[config.mk]
export PLATFORM = ihp-sg13g2
export DESIGN_NAME = ifm_buf_loader
export DESIGN_NICKNAME = d
export VERILOG_FILES = /design/src/rtl/ifm_buf_loader_pkg.sv /design/src/rtl/ifm_req_queue.sv /design/src/rtl/ifm_buf_loader.sv
export SDC_FILE = /design/constraint.sdc
export NUM_CORES = 1
export LEC_CHECK = 0
export BUFFER_PORTS_ARGS = -buffer_cell sg13g2_buf_2
export CAP_MARGIN = 5
export CELL_PAD_IN_SITES_DETAIL_PLACEMENT = 1
export CELL_PAD_IN_SITES_GLOBAL_PLACEMENT = 1
export CORE_MARGIN = 20
export CORE_UTILIZATION = 48
export CTS_CLUSTER_DIAMETER = 100
export DETAILED_ROUTE_END_ITERATION = 8
export GPL_ROUTABILITY_DRIVEN = 0
export PLACE_DENSITY = 0.92
export SLEW_MARGIN = 5
export SYNTH_ARGS = -nofsm -noshare
export SYNTH_HDL_FRONTEND = slang
export SYNTH_SLANG_ARGS = --single-unit
[constraint.sdc]
create_clock -name clk -period 8 [get_ports clk]
set_clock_uncertainty 0.05 [all_clocks]
set_input_delay 1.6 -clock clk [delete_from_list [all_inputs] [get_ports clk]]
set_output_delay 1.6 -clock clk [all_outputs]
set_load 0.03 [all_outputs]
[src/rtl/ifm_buf_loader_pkg.sv]
// Shared definitions for the IFM row loader.
//   - Sizing constants shared with the CNN controller (row/width/channel
//     widths, DRAM address/data widths, line-buffer geometry, burst length).
//   - FSM state encoding (2 bits).
//   - Captured load-request record (row index plus the configuration that
//     was live when the request arrived).
//   - row_words(): width * channel computed at full product width, then
//     truncated to the burst-length width.
package ifm_buf_loader_pkg;

  localparam int W_SIZE        = 9;
  localparam int W_CHANNEL     = 5;
  localparam int W_ADDR        = 32;
  localparam int W_DATA        = 32;
  localparam int NUM_LINES     = 3;
  localparam int MAX_ROW_WORDS = 1024;
  localparam int W_BUF_ADDR    = 12;
  localparam int W_LEN         = 11;

  typedef enum logic [1:0] {
    S_IDLE = 2'd0,
    S_REQ  = 2'd1,
    S_DATA = 2'd2,
    S_DONE = 2'd3
  } state_e;

  typedef struct packed {
    logic [W_SIZE-1:0]    row;
    logic [W_SIZE-1:0]    width;
    logic [W_CHANNEL-1:0] channel;
    logic [W_ADDR-1:0]    base;
  } load_req_t;

  function automatic logic [W_LEN-1:0] row_words(input logic [W_SIZE-1:0]    w,
                                                 input logic [W_CHANNEL-1:0] c);
    localparam int W_PROD = W_SIZE + W_CHANNEL;
    logic [W_PROD-1:0] p;
    p = W_PROD'(w) * W_PROD'(c);
    return W_LEN'(p);
  endfunction

endpackage

[src/rtl/ifm_req_queue.sv]
// One-deep pending load-request slot with sticky overflow flag.
// Ports:
//   clk, rstn      clock, asynchronous active-low reset
//   push_i, req_i  offer a request to the slot
//   pop_i          the loader consumes the held request this cycle
//   full_o, req_o  slot occupancy and held request
//   overflow_o     sticky: a push arrived while the slot was full and not
//                  being drained; cleared only by reset
module ifm_req_queue
  import ifm_buf_loader_pkg::*;
(
  input  logic      clk,
  input  logic      rstn,
  input  logic      push_i,
  input  load_req_t req_i,
  input  logic      pop_i,
  output logic      full_o,
  output load_req_t req_o,
  output logic      overflow_o
);

  logic      full_q, full_d;
  logic      ovf_q, ovf_d;
  load_req_t req_q;
  logic      accept;

  // A pop in the same cycle frees the slot, so a simultaneous push is kept.
  assign accept = push_i && (!full_q || pop_i);

  always_comb begin
    full_d = full_q;
    ovf_d  = ovf_q;
    if (accept)     full_d = 1'b1;
    else if (pop_i) full_d = 1'b0;
    if (push_i && full_q && !pop_i) ovf_d = 1'b1;
  end

  always_ff @(posedge clk or negedge rstn) begin
    if (!rstn) begin
      full_q <= 1'b0;
      ovf_q  <= 1'b0;
    end else begin
      full_q <= full_d;
      ovf_q  <= ovf_d;
    end
  end

  always_ff @(posedge clk) begin
    if (accept) req_q <= req_i;
  end

  assign full_o     = full_q;
  assign req_o      = req_q;
  assign overflow_o = ovf_q;

endmodule

[src/rtl/ifm_buf_loader.sv]
// IFM row loader: accepts a row-load request from the CNN controller, issues
// one DRAM burst read for the whole row (width * channel words), writes each
// returned beat into its slot of the circular line buffer, and pulses done.
// Ports:
//   clk, rstn                               clock, async active-low reset
//   q_width, q_channel, q_base_addr         live layer configuration
//   i_req_load, i_req_row                   load request pulse + row index
//   o_rd_req, o_rd_addr, o_rd_len, i_rd_ack burst read request handshake
//   i_rd_valid, i_rd_data                   returned read beats
//   o_buf_we, o_buf_addr, o_buf_wdata       line-buffer write port
//   o_ifm_buf_done                          one-cycle row-loaded pulse
//   o_busy                                  load in progress
//   o_req_overflow                          sticky dropped-request flag
module ifm_buf_loader
  import ifm_buf_loader_pkg::*;
(
  input  logic                  clk,
  input  logic                  rstn,
  input  logic [W_SIZE-1:0]     q_width,
  input  logic [W_CHANNEL-1:0]  q_channel,
  input  logic [W_ADDR-1:0]     q_base_addr,
  input  logic                  i_req_load,
  input  logic [W_SIZE-1:0]     i_req_row,
  output logic                  o_rd_req,
  output logic [W_ADDR-1:0]     o_rd_addr,
  output logic [W_LEN-1:0]      o_rd_len,
  input  logic                  i_rd_ack,
  input  logic                  i_rd_valid,
  input  logic [W_DATA-1:0]     i_rd_data,
  output logic                  o_buf_we,
  output logic [W_BUF_ADDR-1:0] o_buf_addr,
  output logic [W_DATA-1:0]     o_buf_wdata,
  output logic                  o_ifm_buf_done,
  output logic                  o_busy,
  output logic                  o_req_overflow
);

  state_e                state_q, state_d;
  load_req_t             in_req, pend_req, src_req;
  logic                  pend_full, push, pop, start;
  logic [W_LEN-1:0]      start_len;
  logic [W_ADDR-1:0]     start_addr;
  logic [W_BUF_ADDR-1:0] start_slot;

  logic [W_ADDR-1:0]     rd_addr_q;
  logic [W_LEN-1:0]      rd_len_q;
  logic [W_LEN-1:0]      beat_idx_q;
  logic [W_BUF_ADDR-1:0] slot_base_q;
  logic                  we_q, last_q;
  logic [W_BUF_ADDR-1:0] buf_addr_q;
  logic [W_DATA-1:0]     wdata_q;
  logic                  beat_fire, beat_last;

  assign in_req = '{row: i_req_row, width: q_width, channel: q_channel, base: q_base_addr};

  // A request that lands in the DONE cycle with an empty slot is parked and
  // then picked up from IDLE, so IDLE serves the pending slot before any new
  // request to keep arrival order.
  assign src_req = pend_full ? pend_req : in_req;
  assign start   = ((state_q == S_IDLE) && (pend_full || i_req_load)) ||
                   ((state_q == S_DONE) && pend_full);
  assign pop     = start && pend_full;
  assign push    = i_req_load && !((state_q == S_IDLE) && !pend_full);

  ifm_req_queue u_req_queue (
    .clk        (clk),
    .rstn       (rstn),
    .push_i     (push),
    .req_i      (in_req),
    .pop_i      (pop),
    .full_o     (pend_full),
    .req_o      (pend_req),
    .overflow_o (o_req_overflow)
  );

  assign start_len  = row_words(src_req.width, src_req.channel);
  assign start_addr = src_req.base + (W_ADDR'(src_req.row) * W_ADDR'(start_len));
  assign start_slot = W_BUF_ADDR'((int'(src_req.row) % NUM_LINES) * MAX_ROW_WORDS);

  // Beats beyond the row length (or outside DATA) are ignored.
  assign beat_fire = (state_q == S_DATA) && i_rd_valid && (beat_idx_q != rd_len_q);
  assign beat_last = (beat_idx_q == rd_len_q - W_LEN'(1));

  always_comb begin
    state_d        = state_q;
    o_rd_req       = 1'b0;
    o_busy         = (state_q != S_IDLE);
    o_ifm_buf_done = 1'b0;
    unique case (state_q)
      S_IDLE: begin
        if (start) state_d = S_REQ;
      end
      S_REQ: begin
        // Zero-length rows pass through REQ without issuing a burst.
        o_rd_req = (rd_len_q != '0);
        if (rd_len_q == '0) state_d = S_DONE;
        else if (i_rd_ack)  state_d = S_DATA;
      end
      S_DATA: begin
        if (we_q && last_q) state_d = S_DONE;
      end
      S_DONE: begin
        o_ifm_buf_done = 1'b1;
        state_d        = pend_full ? S_REQ : S_IDLE;
      end
      default: state_d = S_IDLE;
    endcase
  end

  always_ff @(posedge clk or negedge rstn) begin
    if (!rstn) state_q <= S_IDLE;
    else       state_q <= state_d;
  end

  always_ff @(posedge clk or negedge rstn) begin
    if (!rstn) begin
      rd_addr_q  <= '0;
      rd_len_q   <= '0;
      beat_idx_q <= '0;
      we_q       <= 1'b0;
      last_q     <= 1'b0;
      buf_addr_q <= '0;
      wdata_q    <= '0;
    end else begin
      we_q   <= beat_fire;
      last_q <= beat_fire && beat_last;
      if (start) begin
        rd_addr_q  <= start_addr;
        rd_len_q   <= start_len;
        beat_idx_q <= '0;
      end else if (beat_fire) begin
        beat_idx_q <= beat_idx_q + W_LEN'(1);
      end
      if (beat_fire) begin
        buf_addr_q <= slot_base_q + W_BUF_ADDR'(beat_idx_q);
        wdata_q    <= i_rd_data;
      end
    end
  end

  always_ff @(posedge clk) begin
    if (start) slot_base_q <= start_slot;
  end

  assign o_rd_addr   = rd_addr_q;
  assign o_rd_len    = rd_len_q;
  assign o_buf_we    = we_q;
  assign o_buf_addr  = buf_addr_q;
  assign o_buf_wdata = wdata_q;

endmodule

Word-level counts from Yosys, hierarchy flattened
Index checks and enable logic that the tools add are counted.
- add/subtract/negate cells: 4
- $mul: 2
- divide/modulo/power cells: 1
- order comparisons: 0
- equality and inequality tests: 8
- shift operators: 0
- mux-type cells: 13
- bitwise logic cells: 0
- reduce and logical (&&, ||, !) cells: 25
- operators with widths (operator ; number):
    55-bit 2-to-1 mux ; 1
    32-bit by 20-bit adder with 32-bit output ; 1
    10-bit by 3-bit remainder unit with 32-bit output (second input constant) ; 1
    11-bit 2-to-1 mux ; 2
    9-bit by 11-bit multiplier with 20-bit output ; 1
    12-bit by 11-bit adder with 12-bit output ; 1
    1-bit logical AND ; 12
    11-bit by 1-bit adder with 11-bit output (second input constant) ; 1
    11-bit equality test ; 1
    11-bit logical NOT ; 1
    9-bit by 5-bit multiplier with 11-bit output ; 1
    11-bit inequality test ; 1
    11-bit nonzero test ; 1
    11-bit by 1-bit subtractor with 11-bit output (second input constant) ; 1
    2-bit 2-to-1 mux ; 4
    2-bit case mux with 4 select lines ; 1
    2-bit nonzero test ; 3
    1-bit 2-to-1 mux ; 5
    2-bit equality test (second input constant) ; 2
    1-bit logical NOT ; 3
    1-bit logical OR ; 3
    3-bit inequality test (second input constant) ; 1
    3-bit AND reduction ; 1
    2-bit by 1-bit equality test with 1-bit output (second input constant) ; 1
    3 further kinds ; 3
- register bits: 161
- latch bits: 0
- memory bits (writable): 0
- memory bits (read-only): 0
- bits of input ports: 92
- output and inout bits: 92
- logic and storage cells: 68
- memories: 0

Logic depth before layout (Yosys ltp)
Gate-level depths: netlist of run 1.
- word-level depth: 7
- gate-level depth with buffers: 44
- gate-level depth less buffers: 29

Hierarchy
Synthesis of run 1 repeated with hierarchy kept, for this count alone.
- cell total of the unflattened synthesis: 2470
- area total of the unflattened synthesis: 32566.1 um^2
- by module, submodules not included (module ; times used ; cells each ; area an instance (um^2) ; seq. area each (um^2)):
    ifm_buf_loader ; 1 ; 2345 ; 28434.7 ; 5094.8
    ifm_req_queue ; 1 ; 125 ; 4131.4 ; 2792.4

Least setup slack after synthesis of run 1
Ideal clock, no wire load.
- path type: in2reg
- start: in q_width[0]
- end: reg rd_addr_q[16], in the netlist o_rd_addr[16]
- setup time: 128 ps
- data arrival time: 6167 ps
- required time: 7822 ps
- path slack: 1654 ps
- cell stages on the path: 43
- cells stage by stage: buf_2 -> nor2b_1 -> buf_2 -> a221oi_1 -> buf_2 -> or4_1 -> nand4_1 -> buf_2 -> xnor2_1 -> a21o_1 -> buf_2 -> a21o_1 -> buf_1 -> nand3b_1 -> buf_2 -> a21oi_1 -> buf_2 -> xnor2_1 -> [7 not listed] -> a221oi_1 -> a21o_1 -> a21oi_1 -> nand2b_1 -> a221oi_1 -> nor4_1 -> o21ai_1 -> buf_2 -> nand3_1 -> a21o_1 -> buf_4 -> a21o_1 -> buf_4 -> o21ai_1 -> nand3_1 -> a221oi_1 -> xnor2_1 -> a21oi_1
- word-level cells in the longest chain between the ends: 4
- RTL lines (element ; line ; text):
    start, declared ; ifm_buf_loader.sv:19 ; input logic [W_SIZE-1:0] q_width,
    55-bit 2-to-1 mux ; ifm_buf_loader.sv:59 ; assign src_req = pend_full ? pend_req : in_req;
    9-bit by 5-bit multiplier with 11-bit output ; ifm_buf_loader_pkg.sv:38 ; p = W_PROD'(w) * W_PROD'(c);
    9-bit by 11-bit multiplier with 20-bit output ; ifm_buf_loader.sv:77 ; assign start_addr = src_req.base + (W_ADDR'(src_req.row) * W_ADDR'(start_len));
    32-bit by 20-bit adder with 32-bit output ; ifm_buf_loader.sv:77 ;
    end signal, assigned ; ifm_buf_loader.sv:128 ; rd_addr_q <= start_addr;
    end, declared ; ifm_buf_loader.sv:45 ; logic [W_ADDR-1:0] rd_addr_q;
Every way passes these cells.
A chain may end at the register's enable or synchronous reset.

Worst setup path in the final report of run 1
- start: in q_width[2]
- end: reg rd_addr_q[23], in the netlist o_rd_addr[23]
The elaborated chain is that of the path after synthesis.

==> results of run 1 <==
## synth_stat cells, types with 65 or more instances
cell,instances,share of area
a21o_1,65,0.028
a21oi_1,164,0.050
and2_1,83,0.025
buf_1,221,0.053
dfrbpq_1,161,0.26
mux2_1,146,0.088
nand2_1,237,0.057
nand3_1,102,0.031
nor2_1,187,0.045
o21ai_1,192,0.058
xnor2_1,177,0.086
xor2_1,68,0.033
## per-layer routing
layer   vias up  wire (um)  share of wire
Metal5        -         24        0.00030
Metal4        4       5200          0.064
Metal2     8442      43700           0.54
Metal1     8313          -              -
Metal3      797      32200           0.40
## sequential cells by signal, summed over array words and instances, names as in the netlist, 2 cells and up
signal	count
o_rd_len	11
o_buf_addr	12
o_buf_wdata	32
u_req_queue.req_o	55
o_rd_addr	32
state_q	2
beat_idx_q	11
slot_base_q	2
## layout make-up
type,count,area share
repair buffers,348,0.0882
multi-input cells,1825,0.602
tie cells,57,0.0127
clock buffers,49,0.0463
flip-flops and latches,161,0.243
inverters,46,0.00771
clock inverters,1,0.000168
## cells by family (layout without fill, tap and decap cells)
logic type,Yosys count,after routing
xor gates and xnor gates,245,245
other,1,57
buffers and inverters,320,444
DFF,161,161
muxes,146,146
AOI/OAI and AO/OA,527,527
and+or+nand+nor,907,907
## worst min path at each step
stage | to | cells past startpoint
after floorplan | u_req_queue.req_o[27] | 2
after global placement | u_req_queue.overflow_o | 2
after detailed placement | o_rd_addr[6] | 2
after CTS | o_rd_addr[6] | 2
after global routing | o_rd_addr[20] | 2
final | o_rd_addr[6] | 2
## metrics by stage
stage	instance area (um^2)	utilization	hold slack, ns	setup WS (ns)	std cells
6_report	32500	0.530	0.233	0.465	2487
5_1_grt	32500	0.530	0.256	0.0101	2487
4_1_cts	32400	0.529	0.239	0.333	2481
3_5_place_dp	30900	0.504	0.231	-0.0224	2431
3_3_place_gp	30900	0.504	0.221	0.543	2431
2_1_floorplan	30400	-	0.222	1.65	2363
## worst min-delay path: stages, from the launching register on
cell and delay [ns]:
dfrbpq_1 0.17, nand2_1 0.04, o21ai_1 0.04
## timing repair
item                                    in CTS  in global routing
endpoints found under the setup margin       0                 12
setup buffers                                0                  6
gates resized for setup                      0                  1
==> metrics.md, run 1 <==
| Metric | Value |
|---|---|
| Area delta synth->final | `8.31%` |
| Crit. End Element | `register` |
| # DRC | `0` |
| Largest family of logic cells by synthesized area | `simple AND/OR/NAND/NOR gates` |
| Xor/xnor share of the synthesized area | `0.119` |
| Max-Cap Viols | `0` |
| Ys Warns | `1` |
| Syn Std Cell Area | `30000 um^2` |
| Register area | `7890 um^2` |
| Most frequent cells in the layout | `nand2_1 (237), o21ai_1 (192), nor2_1 (187)` |
| Reg-to-Reg Start | `u_req_queue.full_o` |
| Htree depth | `5` |
| First-pass DRT Iterations | `7` |
| First-pass GRT wire length | `123000 um` |
| Setup_tns | `0 ns` |
| Yosys cell types | `35` |
| Unrepaired setup endpoints after global routing | `no` |
| Status | `finished with violations` |
| Syn Area/Cell | `13.0 um^2` |
| Worst Min Path Start | `o_rd_addr[6]` |
| Metal2 usage | `0.332` |
| Filler Cell Count | `4449` |
| Pins Over Slew Limit | `0` |
| Post-DP HPWL | `61800 um` |
| Final Hold Violating Endpoints | `0` |
| Register bit total from synthesis | `161` |
| GR peak layer | `Metal2` |
| Root buffer cell | `buf_8` |
| Pins over their fanout limit | `1` |
| CTS clk-pin slew, worst paths | `0.03 ns` |
| Post-layout nets | `2580` |
| Taps Inserted | `0` |
| Sequential element share of the synthesized area | `0.263` |
| WP buf/inv | `4` |
| CP max stage delay | `0.40 ns` |
| GRT Total Usage | `0.122` |
| Crit-path leading delay family | `compound AO/OA/AOI/OAI gates` |
| Worst-path cell with the longest stage delay | `a221oi_1` |
| Worst Setup EP | `o_rd_addr[23]` |
| FP Rows | `65` |
| Initial antenna violation count | `1` |
| Input/output buffers | `183` |
| Vias | `17600` |
| Pin count of the biggest net entering global routing | `17` |
| Post-Syn Instances | `2307` |
| Startpoint Class | `input pin` |
| Critical Path AT | `7.75 ns` |
| Commonest non-fill, non-tap cell in the layout | `nand2_1` |
| Worst Tran Pin Value | `0.580 ns` |
| Reg2reg end | `o_rd_addr[23]` |
| DR WL/cell | `32.6 um` |
| Setup crit start | `q_width[2]` |
| FMAX | `133 MHz` |
| Grt total ovfl | `0` |
| Req. time, crit path | `8.22 ns` |
| Die ar. | `84100 um^2` |
| Die span in x | `290 um` |
| Slew margin rel. | `0.769` |
| Multi-input combinational cell area | `19600 um^2` |
| Critical path fanouts, max | `8` |
| DR iter-0 viols | `1350` |
| Simple-Gate Fraction of Synth Area | `0.265` |
| Compound-Gate Fraction of Synth Area | `0.180` |
| IO Count | `184` |
| Skew-Pair Late Insertion Delay | `0.39 ns` |
| TritonCTS Buffers | `49` |
| Via-to-Cell Ratio | `7.06` |
| Hold Buf Count CTS | `0` |
| Post-synthesis mux area share | `0.0883` |
| Antenna diodes | `0` |
| Tcrit/Tclk final | `0.942` |
| Failing checks | `max-fanout violations` |
| Critical Path Most Common Cell | `xnor2_1` |
| Die height | `290 um` |
| Fraction of layout cells with a size suffix above 1 | `0.0985` |
| Vias in the first global route | `17000` |
| Initial core utilization | `0.489` |
| Clock sink total | `161` |
| Metal4 GRT Util | `0.00702` |
| Metal3 usage | `0.169` |
| Final ANT Viol Nets | `0` |
| Setup Viol. Count Final | `0` |
| Routed WL | `81100 um` |
| Core area | `61300 um^2` |
| R2r worst-path depth | `37` |
| Crit path kind | `in2reg` |
| Crit. path cell count | `32` |
| Dominant synthesized flop cell | `dfrbpq_1` |
| Hold Crit Class | `reg2reg` |
| R2R setup slack | `1.02 ns` |
| CTS tree | `built` |
| Worst-case clock buffer depth | `3` |
| Tmin final | `7.53 ns` |
Power of run 1 is left out: the tool's default activity adds up to more than one toggle a clock period on the data nets, which glitch-free logic cannot reach.
==> run 2, diff against run 1 <==
- ABC_AREA: unset -> 1
- CORE_UTILIZATION: 48 -> 46
- PLACE_DENSITY: 0.92 -> 0.91
==> run 2 against run 1 <==
The run still ends with max-fanout violations unresolved. Critical endpoint is now o_rd_addr[20]. Highest routed layer unchanged. First-iteration DRC count down 37%. Via count shrank 23%. Synthesized cell count shrank 14%.
==> metrics.md, run 2 <==
| Metric | Value |
|---|---|
| Status | `finished with violations (unchanged)` |
| Failing checks | `max-fanout violations (unchanged)` |
| Top-count cell post-synth | `nand2_1 (unchanged)` |
| Taps Inserted | `0 (unchanged)` |
| Top cells by count, synth | `nand2_1 (368), inv_1 (246), nor2_1 (203), nand3_1 (170), dfrbpq_1 (161) (was nand2_1 (237), buf_1 (221), o21ai_1 (192), nor2_1 (187), xnor2_1 (177))` |
| Setup Viol. Count Final | `0 (unchanged)` |
| DR WL/cell | `27.1 um (was 32.6 um)` |
| Setup crit start | `q_channel[2] (was q_width[2])` |
| GRT Total Usage | `0.109 (was 0.122)` |
| IO Count | `184 (unchanged)` |
| Most frequent cells in the layout | `nand2_1 (368), inv_1 (247), nor2_1 (203) (was nand2_1 (237), o21ai_1 (192), nor2_1 (187))` |
| FP Rows | `60 (was 65)` |
| Sequential element share of the synthesized area | `0.320 (was 0.263)` |
| Vias in the first global route | `13800 (was 17000)` |
| Largest family of logic cells by synthesized area | `simple AND/OR/NAND/NOR gates (unchanged)` |
| Post-synthesis mux area share | `0.0530 (was 0.0883)` |
| Critical Path AT | `6.78 ns (was 7.75 ns)` |
| Ys Warns | `1 (unchanged)` |
| Clock sink total | `161 (unchanged)` |
| Crit. End Element | `register (unchanged)` |
| Hold Crit Class | `reg2reg (unchanged)` |
| FMAX | `152 MHz (was 133 MHz)` |
| Xor/xnor share of the synthesized area | `0.112 (was 0.119)` |
| Post-CTS Setup Inserts | `0 (unchanged)` |
| Initial antenna violation count | `0 (was 1)` |
| # DRC | `0 (unchanged)` |
| WP buf/inv | `4 (unchanged)` |
| Commonest non-fill, non-tap cell in the layout | `nand2_1 (unchanged)` |
| First-pass GRT wire length | `96300 um (was 123000 um)` |
| Simple-Gate Fraction of Synth Area | `0.325 (was 0.265)` |
| Core area | `52400 um^2 (was 61300 um^2)` |
| Worst Tran Pin Value | `0.535 ns (was 0.580 ns)` |
| Skew-Pair Late Insertion Delay | `0.38 ns (was 0.39 ns)` |
| Synth area leader | `dfrbpq_1 (unchanged)` |
| Final Hold Violating Endpoints | `0 (unchanged)` |
| Compound-Gate Fraction of Synth Area | `0.0962 (was 0.180)` |
| CTS clk-pin slew, worst paths | `0.03 ns (about the same)` |
| Die span in x | `271 um (was 290 um)` |
| Grt total ovfl | `0 (unchanged)` |
| Reg2reg end | `o_rd_addr[20] (was o_rd_addr[23])` |
| Critical Path Most Common Cell | `nand2_1 (was xnor2_1)` |
| R2r worst-path depth | `46 (was 37)` |
| Pin count of the biggest net entering global routing | `17 (unchanged)` |
| Layout Cells excl Fill | `2276 (was 2487)` |
| Pins over their fanout limit | `1 (unchanged)` |
| Post-synth top area share | `0.320 (was 0.263)` |
| Yosys cell types | `35 (unchanged)` |
| Slew margin rel. | `0.787 (was 0.769)` |
| Worst hold stages | `2 (unchanged)` |
| Pre-CTS WS | `1.27 ns (was -0.0224 ns)` |
| Hold Path Sink | `u_req_queue.overflow_o (was o_rd_addr[6])` |
| Input/output buffers | `183 (unchanged)` |
| Via-to-Cell Ratio | `5.97 (was 7.06)` |
| Max reg flops | `55 (unchanged)` |
| DR iter-0 viols | `844 (was 1350)` |
| Largest cells by area after synthesis | `dfrbpq_1 (32%), nand2_1 (11%), nand3_1 (6.3%), xnor2_1 (6.2%), nor2_1 (6.0%) (was dfrbpq_1 (26%), mux2_1 (8.8%), xnor2_1 (8.6%), o21ai_1 (5.8%), nand2_1 (5.7%))` |
| TritonCTS Buffers | `49 (unchanged)` |
| Post-Place Cell Area | `26500 um^2 (was 30900 um^2)` |
| Register bit total from synthesis | `161 (unchanged)` |
| Fraction of layout cells with a size suffix above 1 | `0.149 (was 0.0985)` |
| Root buffer cell | `buf_8 (unchanged)` |
| Post-DP HPWL | `48400 um (was 61800 um)` |
| Dominant synthesized flop cell | `dfrbpq_1 (unchanged)` |
| Tcrit/Tclk final | `0.822 (was 0.942)` |
| Vias | `13600 (was 17600)` |
| Design Area, Final | `28000 um^2 (was 32500 um^2)` |
| Pins Over Slew Limit | `0 (unchanged)` |
| R2R setup slack | `2.05 ns (was 1.02 ns)` |
| Req. time, crit path | `8.20 ns (was 8.22 ns)` |
| Tmin final | `6.58 ns (was 7.53 ns)` |
| Post-Place Cells | `2226 (was 2431)` |
| Crit-path leading delay family | `simple AND/OR/NAND/NOR gates (was compound AO/OA/AOI/OAI gates)` |
| Area delta synth->final | `13.6% (was 8.31%)` |
| CTS tree | `built (unchanged)` |
| Post-layout nets | `2369 (was 2580)` |
| Final ANT Viol Nets | `0 (unchanged)` |
| Die height | `271 um (was 290 um)` |
| Initial core utilization | `0.470 (was 0.489)` |
| CTS resizes | `0 (unchanged)` |
| Setup_tns | `0 ns (unchanged)` |
| Unrepaired setup endpoints after global routing | `no (unchanged)` |
| Reg-to-Reg Start | `u_req_queue.full_o (unchanged)` |
| Antenna diodes | `0 (unchanged)` |
| Setup ws final | `1.42 ns (was 0.465 ns)` |
| Startpoint Class | `input pin (unchanged)` |
| Die ar. | `73700 um^2 (was 84100 um^2)` |
| Post-Syn Instances | `1985 (was 2307)` |
| Htree depth | `5 (unchanged)` |
| Worst Min Path Start | `u_req_queue.overflow_o (was o_rd_addr[6])` |
| Worst-case clock buffer depth | `3 (unchanged)` |
| Max-Cap Viols | `0 (unchanged)` |
| Routed WL | `61700 um (was 81100 um)` |
| Worst-path cell with the longest stage delay | `nor2b_1 (was a221oi_1)` |
| CP max stage delay | `0.33 ns (was 0.40 ns)` |
| First-pass DRT Iterations | `4 (was 7)` |
| Hold Buf Count CTS | `0 (unchanged)` |
| Syn Area/Cell | `12.4 um^2 (was 13.0 um^2)` |
| Critical path fanouts, max | `8 (unchanged)` |
| Syn Std Cell Area | `24600 um^2 (was 30000 um^2)` |
| Crit path kind | `in2reg (unchanged)` |
## run 2: cell count changes after synthesis, moves of 48 or more
cell | before | now
mux2_1 | 146 | 72
nand2_1 | 237 | 368
o21ai_1 | 192 | 104
xnor2_1 | 177 | 105
a21o_1 | 65 | 17
a21oi_1 | 164 | 113
buf_1 | 221 | 54
and2_1 | 83 | 28
nand3_1 | 102 | 170
inv_1 | 46 | 246
nand2_2 | 1 | 60
a22oi_1 | 57 | 9
## run 2: how the worst max path moves through the flow
stage	cells after the start	slack, ns	endpoint
floorplan	43	2.27	o_rd_addr[25]
global placement	46	1.59	o_rd_addr[20]
detailed placement	51	1.27	o_rd_addr[24]
CTS	46	1.51	o_rd_addr[20]
global route	52	0.99	o_rd_addr[20]
finish	46	1.42	o_rd_addr[20]
## run 2: kinds of logic (layout without fill, tap and decap cells)
| group | count (synthesis) | count (layout) |
|---|---|---|
| AO/OA/AOI/OAI | 249 | 249 |
| other | 1 | 57 |
| buffers and inverters | 339 | 574 |
| multiplexers | 72 | 72 |
| XOR/XNOR | 190 | 190 |
| AND/OR/NAND/NOR | 973 | 973 |
| flip-flops | 161 | 161 |
## run 2: through the flow
step	hold WS [ns]	util
after floorplan	0.218	-
after global placement	0.220	0.505
after detailed placement	0.232	0.505
after CTS	0.242	0.534
after global routing	0.254	0.534
final	0.242	0.534
## run 2: final cells by class
| type | count | area [um^2] |
|---|---|---|
| fillers | 3963 | 24400 |
| multi-input cells | 1484 | 14400 |
| flip-flops and latches | 161 | 7890 |
| tie cells | 57 | 414 |
| inverters | 259 | 1460 |
| clock inverters | 1 | 5.44 |
| clock buffers | 49 | 1500 |
| repair buffers | 265 | 2260 |
## run 2: per-layer routing
layer   up-vias  track usage  wire length (um)
Metal5        -            0                33
Metal4        3      0.00194              2360
Metal3      379        0.155             24600
Metal2     6296        0.296             34700
Metal1     6911            -                 -
## run 2: tightest hold or removal path, stage by stage (launching register included)
cell	delay, ns
dfrbpq_1	0.18
inv_1	0.04
o21ai_1	0.04
Power of run 2 is left out for the same reason.
==> run 3, diff against run 2 <==
- ABC_AREA: 1 -> 0
- CORE_UTILIZATION: 46 -> 48
- PLACE_DENSITY: 0.91 -> 0.92
- clock period: 8 -> 6.4 ns (I/O delays scaled with it)
==> run 3 against run 2 <==
The run still ends with max-fanout violations unresolved. Worst setup slack worse by 1.3 ns. Via count grew 31%. Routed wire length up 32%. Global-route usage rose by 1.2 points. Largest cell class unchanged. Sequential share of layout area is 4.6 points lower.
==> metrics.md, run 3 (synthesis results as in run 1) <==
| Metric | Value |
|---|---|
| Vias | `17900 (was 13600)` |
| Slew margin rel. | `0.754 (was 0.787)` |
| R2r worst-path depth | `35 (was 46)` |
| Pins Over Slew Limit | `0 (unchanged)` |
| Pin count of the biggest net entering global routing | `17 (unchanged)` |
| Via-to-Cell Ratio | `6.86 (was 5.97)` |
| Root buffer cell | `buf_8 (unchanged)` |
| Setup Viol. Count Final | `0 (unchanged)` |
| Commonest non-fill, non-tap cell in the layout | `buf_1 (was nand2_1)` |
| Area delta synth->final | `11.6% (was 13.6%)` |
| FMAX | `158 MHz` |
| Final Hold Violating Endpoints | `0 (unchanged)` |
| Post-Place Cells | `2510 (was 2226)` |
| WP buf/inv | `5 (was 4)` |
| Crit. path cell count | `34 (was 46)` |
| Status | `finished with violations (unchanged)` |
| DR WL/cell | `31.4 um (was 27.1 um)` |
| Die span in x | `290 um (was 271 um)` |
| Startpoint Class | `input pin (unchanged)` |
| TritonCTS Buffers | `49 (unchanged)` |
| Crit-path leading delay family | `compound AO/OA/AOI/OAI gates (was simple AND/OR/NAND/NOR gates)` |
| Initial core utilization | `0.489 (was 0.470)` |
| Grt total ovfl | `0 (unchanged)` |
| Input/output buffers | `183 (unchanged)` |
| Pins over their fanout limit | `1 (unchanged)` |
| Setup ws final | `0.0742 ns (was 1.42 ns)` |
| First-pass GRT wire length | `123000 um (was 96300 um)` |
| Post-layout nets | `2697 (was 2369)` |
| Tmin final | `6.33 ns` |
| GRT Total Usage | `0.122 (was 0.109)` |
| Critical Path AT | `6.55 ns (was 6.78 ns)` |
| Most frequent cells in the layout | `buf_1 (251), nand2_1 (237), buf_2 (210) (was nand2_1 (368), inv_1 (247), nor2_1 (203))` |
| Tcrit/Tclk final | `0.988` |
| DR iter-0 viols | `1316 (was 844)` |
| Layout Cells excl Fill | `2604 (was 2276)` |
| Die ar. | `84100 um^2 (was 73700 um^2)` |
| Antenna diodes | `0 (unchanged)` |
| Clock sink total | `161 (unchanged)` |
| Initial antenna violation count | `0 (unchanged)` |
| Core area | `61300 um^2 (was 52400 um^2)` |
| Htree depth | `5 (unchanged)` |
| Req. time, crit path | `6.63 ns (was 8.20 ns)` |
| Routed WL | `81700 um (was 61700 um)` |
| Taps Inserted | `0 (unchanged)` |
| FP Rows | `65 (was 60)` |
| Max reg flops | `55 (unchanged)` |
| Worst hold stages | `2 (unchanged)` |
| Die height | `290 um (was 271 um)` |
| CP max stage delay | `0.31 ns (was 0.33 ns)` |
| Filler Cell Count | `4534 (was 3963)` |
| Worst-case clock buffer depth | `3 (unchanged)` |
| # DRC | `0 (unchanged)` |
| Skew-Pair Late Insertion Delay | `0.40 ns (was 0.38 ns)` |
| Failing checks | `max-fanout violations (unchanged)` |
| Fraction of layout cells with a size suffix above 1 | `0.109 (was 0.149)` |
| CTS tree | `built (unchanged)` |
| Worst-path cell with the longest stage delay | `a221oi_1 (was nor2b_1)` |
| Vias in the first global route | `17000 (was 13800)` |
| CTS clk-pin slew, worst paths | `0.03 ns (about the same)` |
| Final ANT Viol Nets | `0 (unchanged)` |
| Crit path kind | `in2reg (unchanged)` |
| Hold Crit Class | `reg2reg (unchanged)` |
| Crit. End Element | `register (unchanged)` |
| Post-DP HPWL | `62300 um (was 48400 um)` |
| Critical Path Most Common Cell | `xnor2_1 (was nand2_1)` |
| Pre-CTS WS | `-0.360 ns (was 1.27 ns)` |
| Critical path fanouts, max | `8 (unchanged)` |
| First-pass DRT Iterations | `5 (was 4)` |
| Worst Tran Pin Value | `0.616 ns (was 0.535 ns)` |
| Max-Cap Viols | `0 (unchanged)` |
| IO Count | `184 (unchanged)` |
run 3: changes by cell type in the layout (fill, tap and decap cells not counted), sizes merged, moves of 68 or more:
cell   change
nand2    -190
buf      +200
inv      -213
xnor2     +72
nand3     -68
o21ai     +88
mux2      +74
run 3: per-layer routing:
metal / up-vias / track usage / part of all wire / wire length (um)
Metal3: 787 / 0.169 / 0.40 / 32400
Metal4: 2 / 0.00702 / 0.067 / 5480
Metal1: 8537 / - / - / -
Metal5: - / 0 / 0.000024 / 2
Metal2: 8527 / 0.329 / 0.54 / 43900
run 3: path summary, 6_finish.rpt:
path                                    startpoint               to  slack, ns
worst max-delay path                  q_channel[3]    o_rd_addr[16]       0.07
worst min-delay path                 o_rd_addr[11]    o_rd_addr[11]       0.24
worst max register to register  u_req_queue.full_o    o_rd_addr[16]       0.29
worst min register to register       o_rd_addr[11]    o_rd_addr[11]       0.24
max in group asynchronous                     rstn     o_rd_len[10]       4.08
min in group asynchronous                     rstn  o_buf_wdata[31]       1.12
run 3: what timing repair did:
| action | in CTS | in global routing |
|---|---|---|
| setup buffers | 0 | 44 |
| endpoints found under the setup margin | 0 | 14 |
| endpoints found under the hold margin | 0 | 0 |
| hold buffers | 0 | 0 |
| resized for setup | 0 | 19 |
run 3: through the flow:
step	TNS [ns]	util	hold WS, ns	cell area (um^2)
2_1_floorplan	0	-	0.222	30400
3_3_place_gp	-0.749	0.514	0.219	31500
3_5_place_dp	-3.61	0.514	0.231	31500
4_1_cts	0	0.539	0.238	33100
5_1_grt	-0.950	0.546	0.253	33500
6_report	0	0.546	0.237	33500
run 3: cell type report:
class	count	area, um^2	share of cell area
clock buffer	49	1500	0.0449
clock inverter	1	5.44	0.000163
multi-input combinational	1825	19600	0.586
sequential	161	7890	0.236
timing repair buffer	465	3810	0.114
inverter	46	250	0.00748
tie	57	414	0.0124
run 3: tightest hold or removal path, stage by stage, from the launching register on:
cell and delay [ns]:
dfrbpq_1 0.17, nand2_1 0.04, o21ai_1 0.04
Power of run 3 is left out for the same reason.
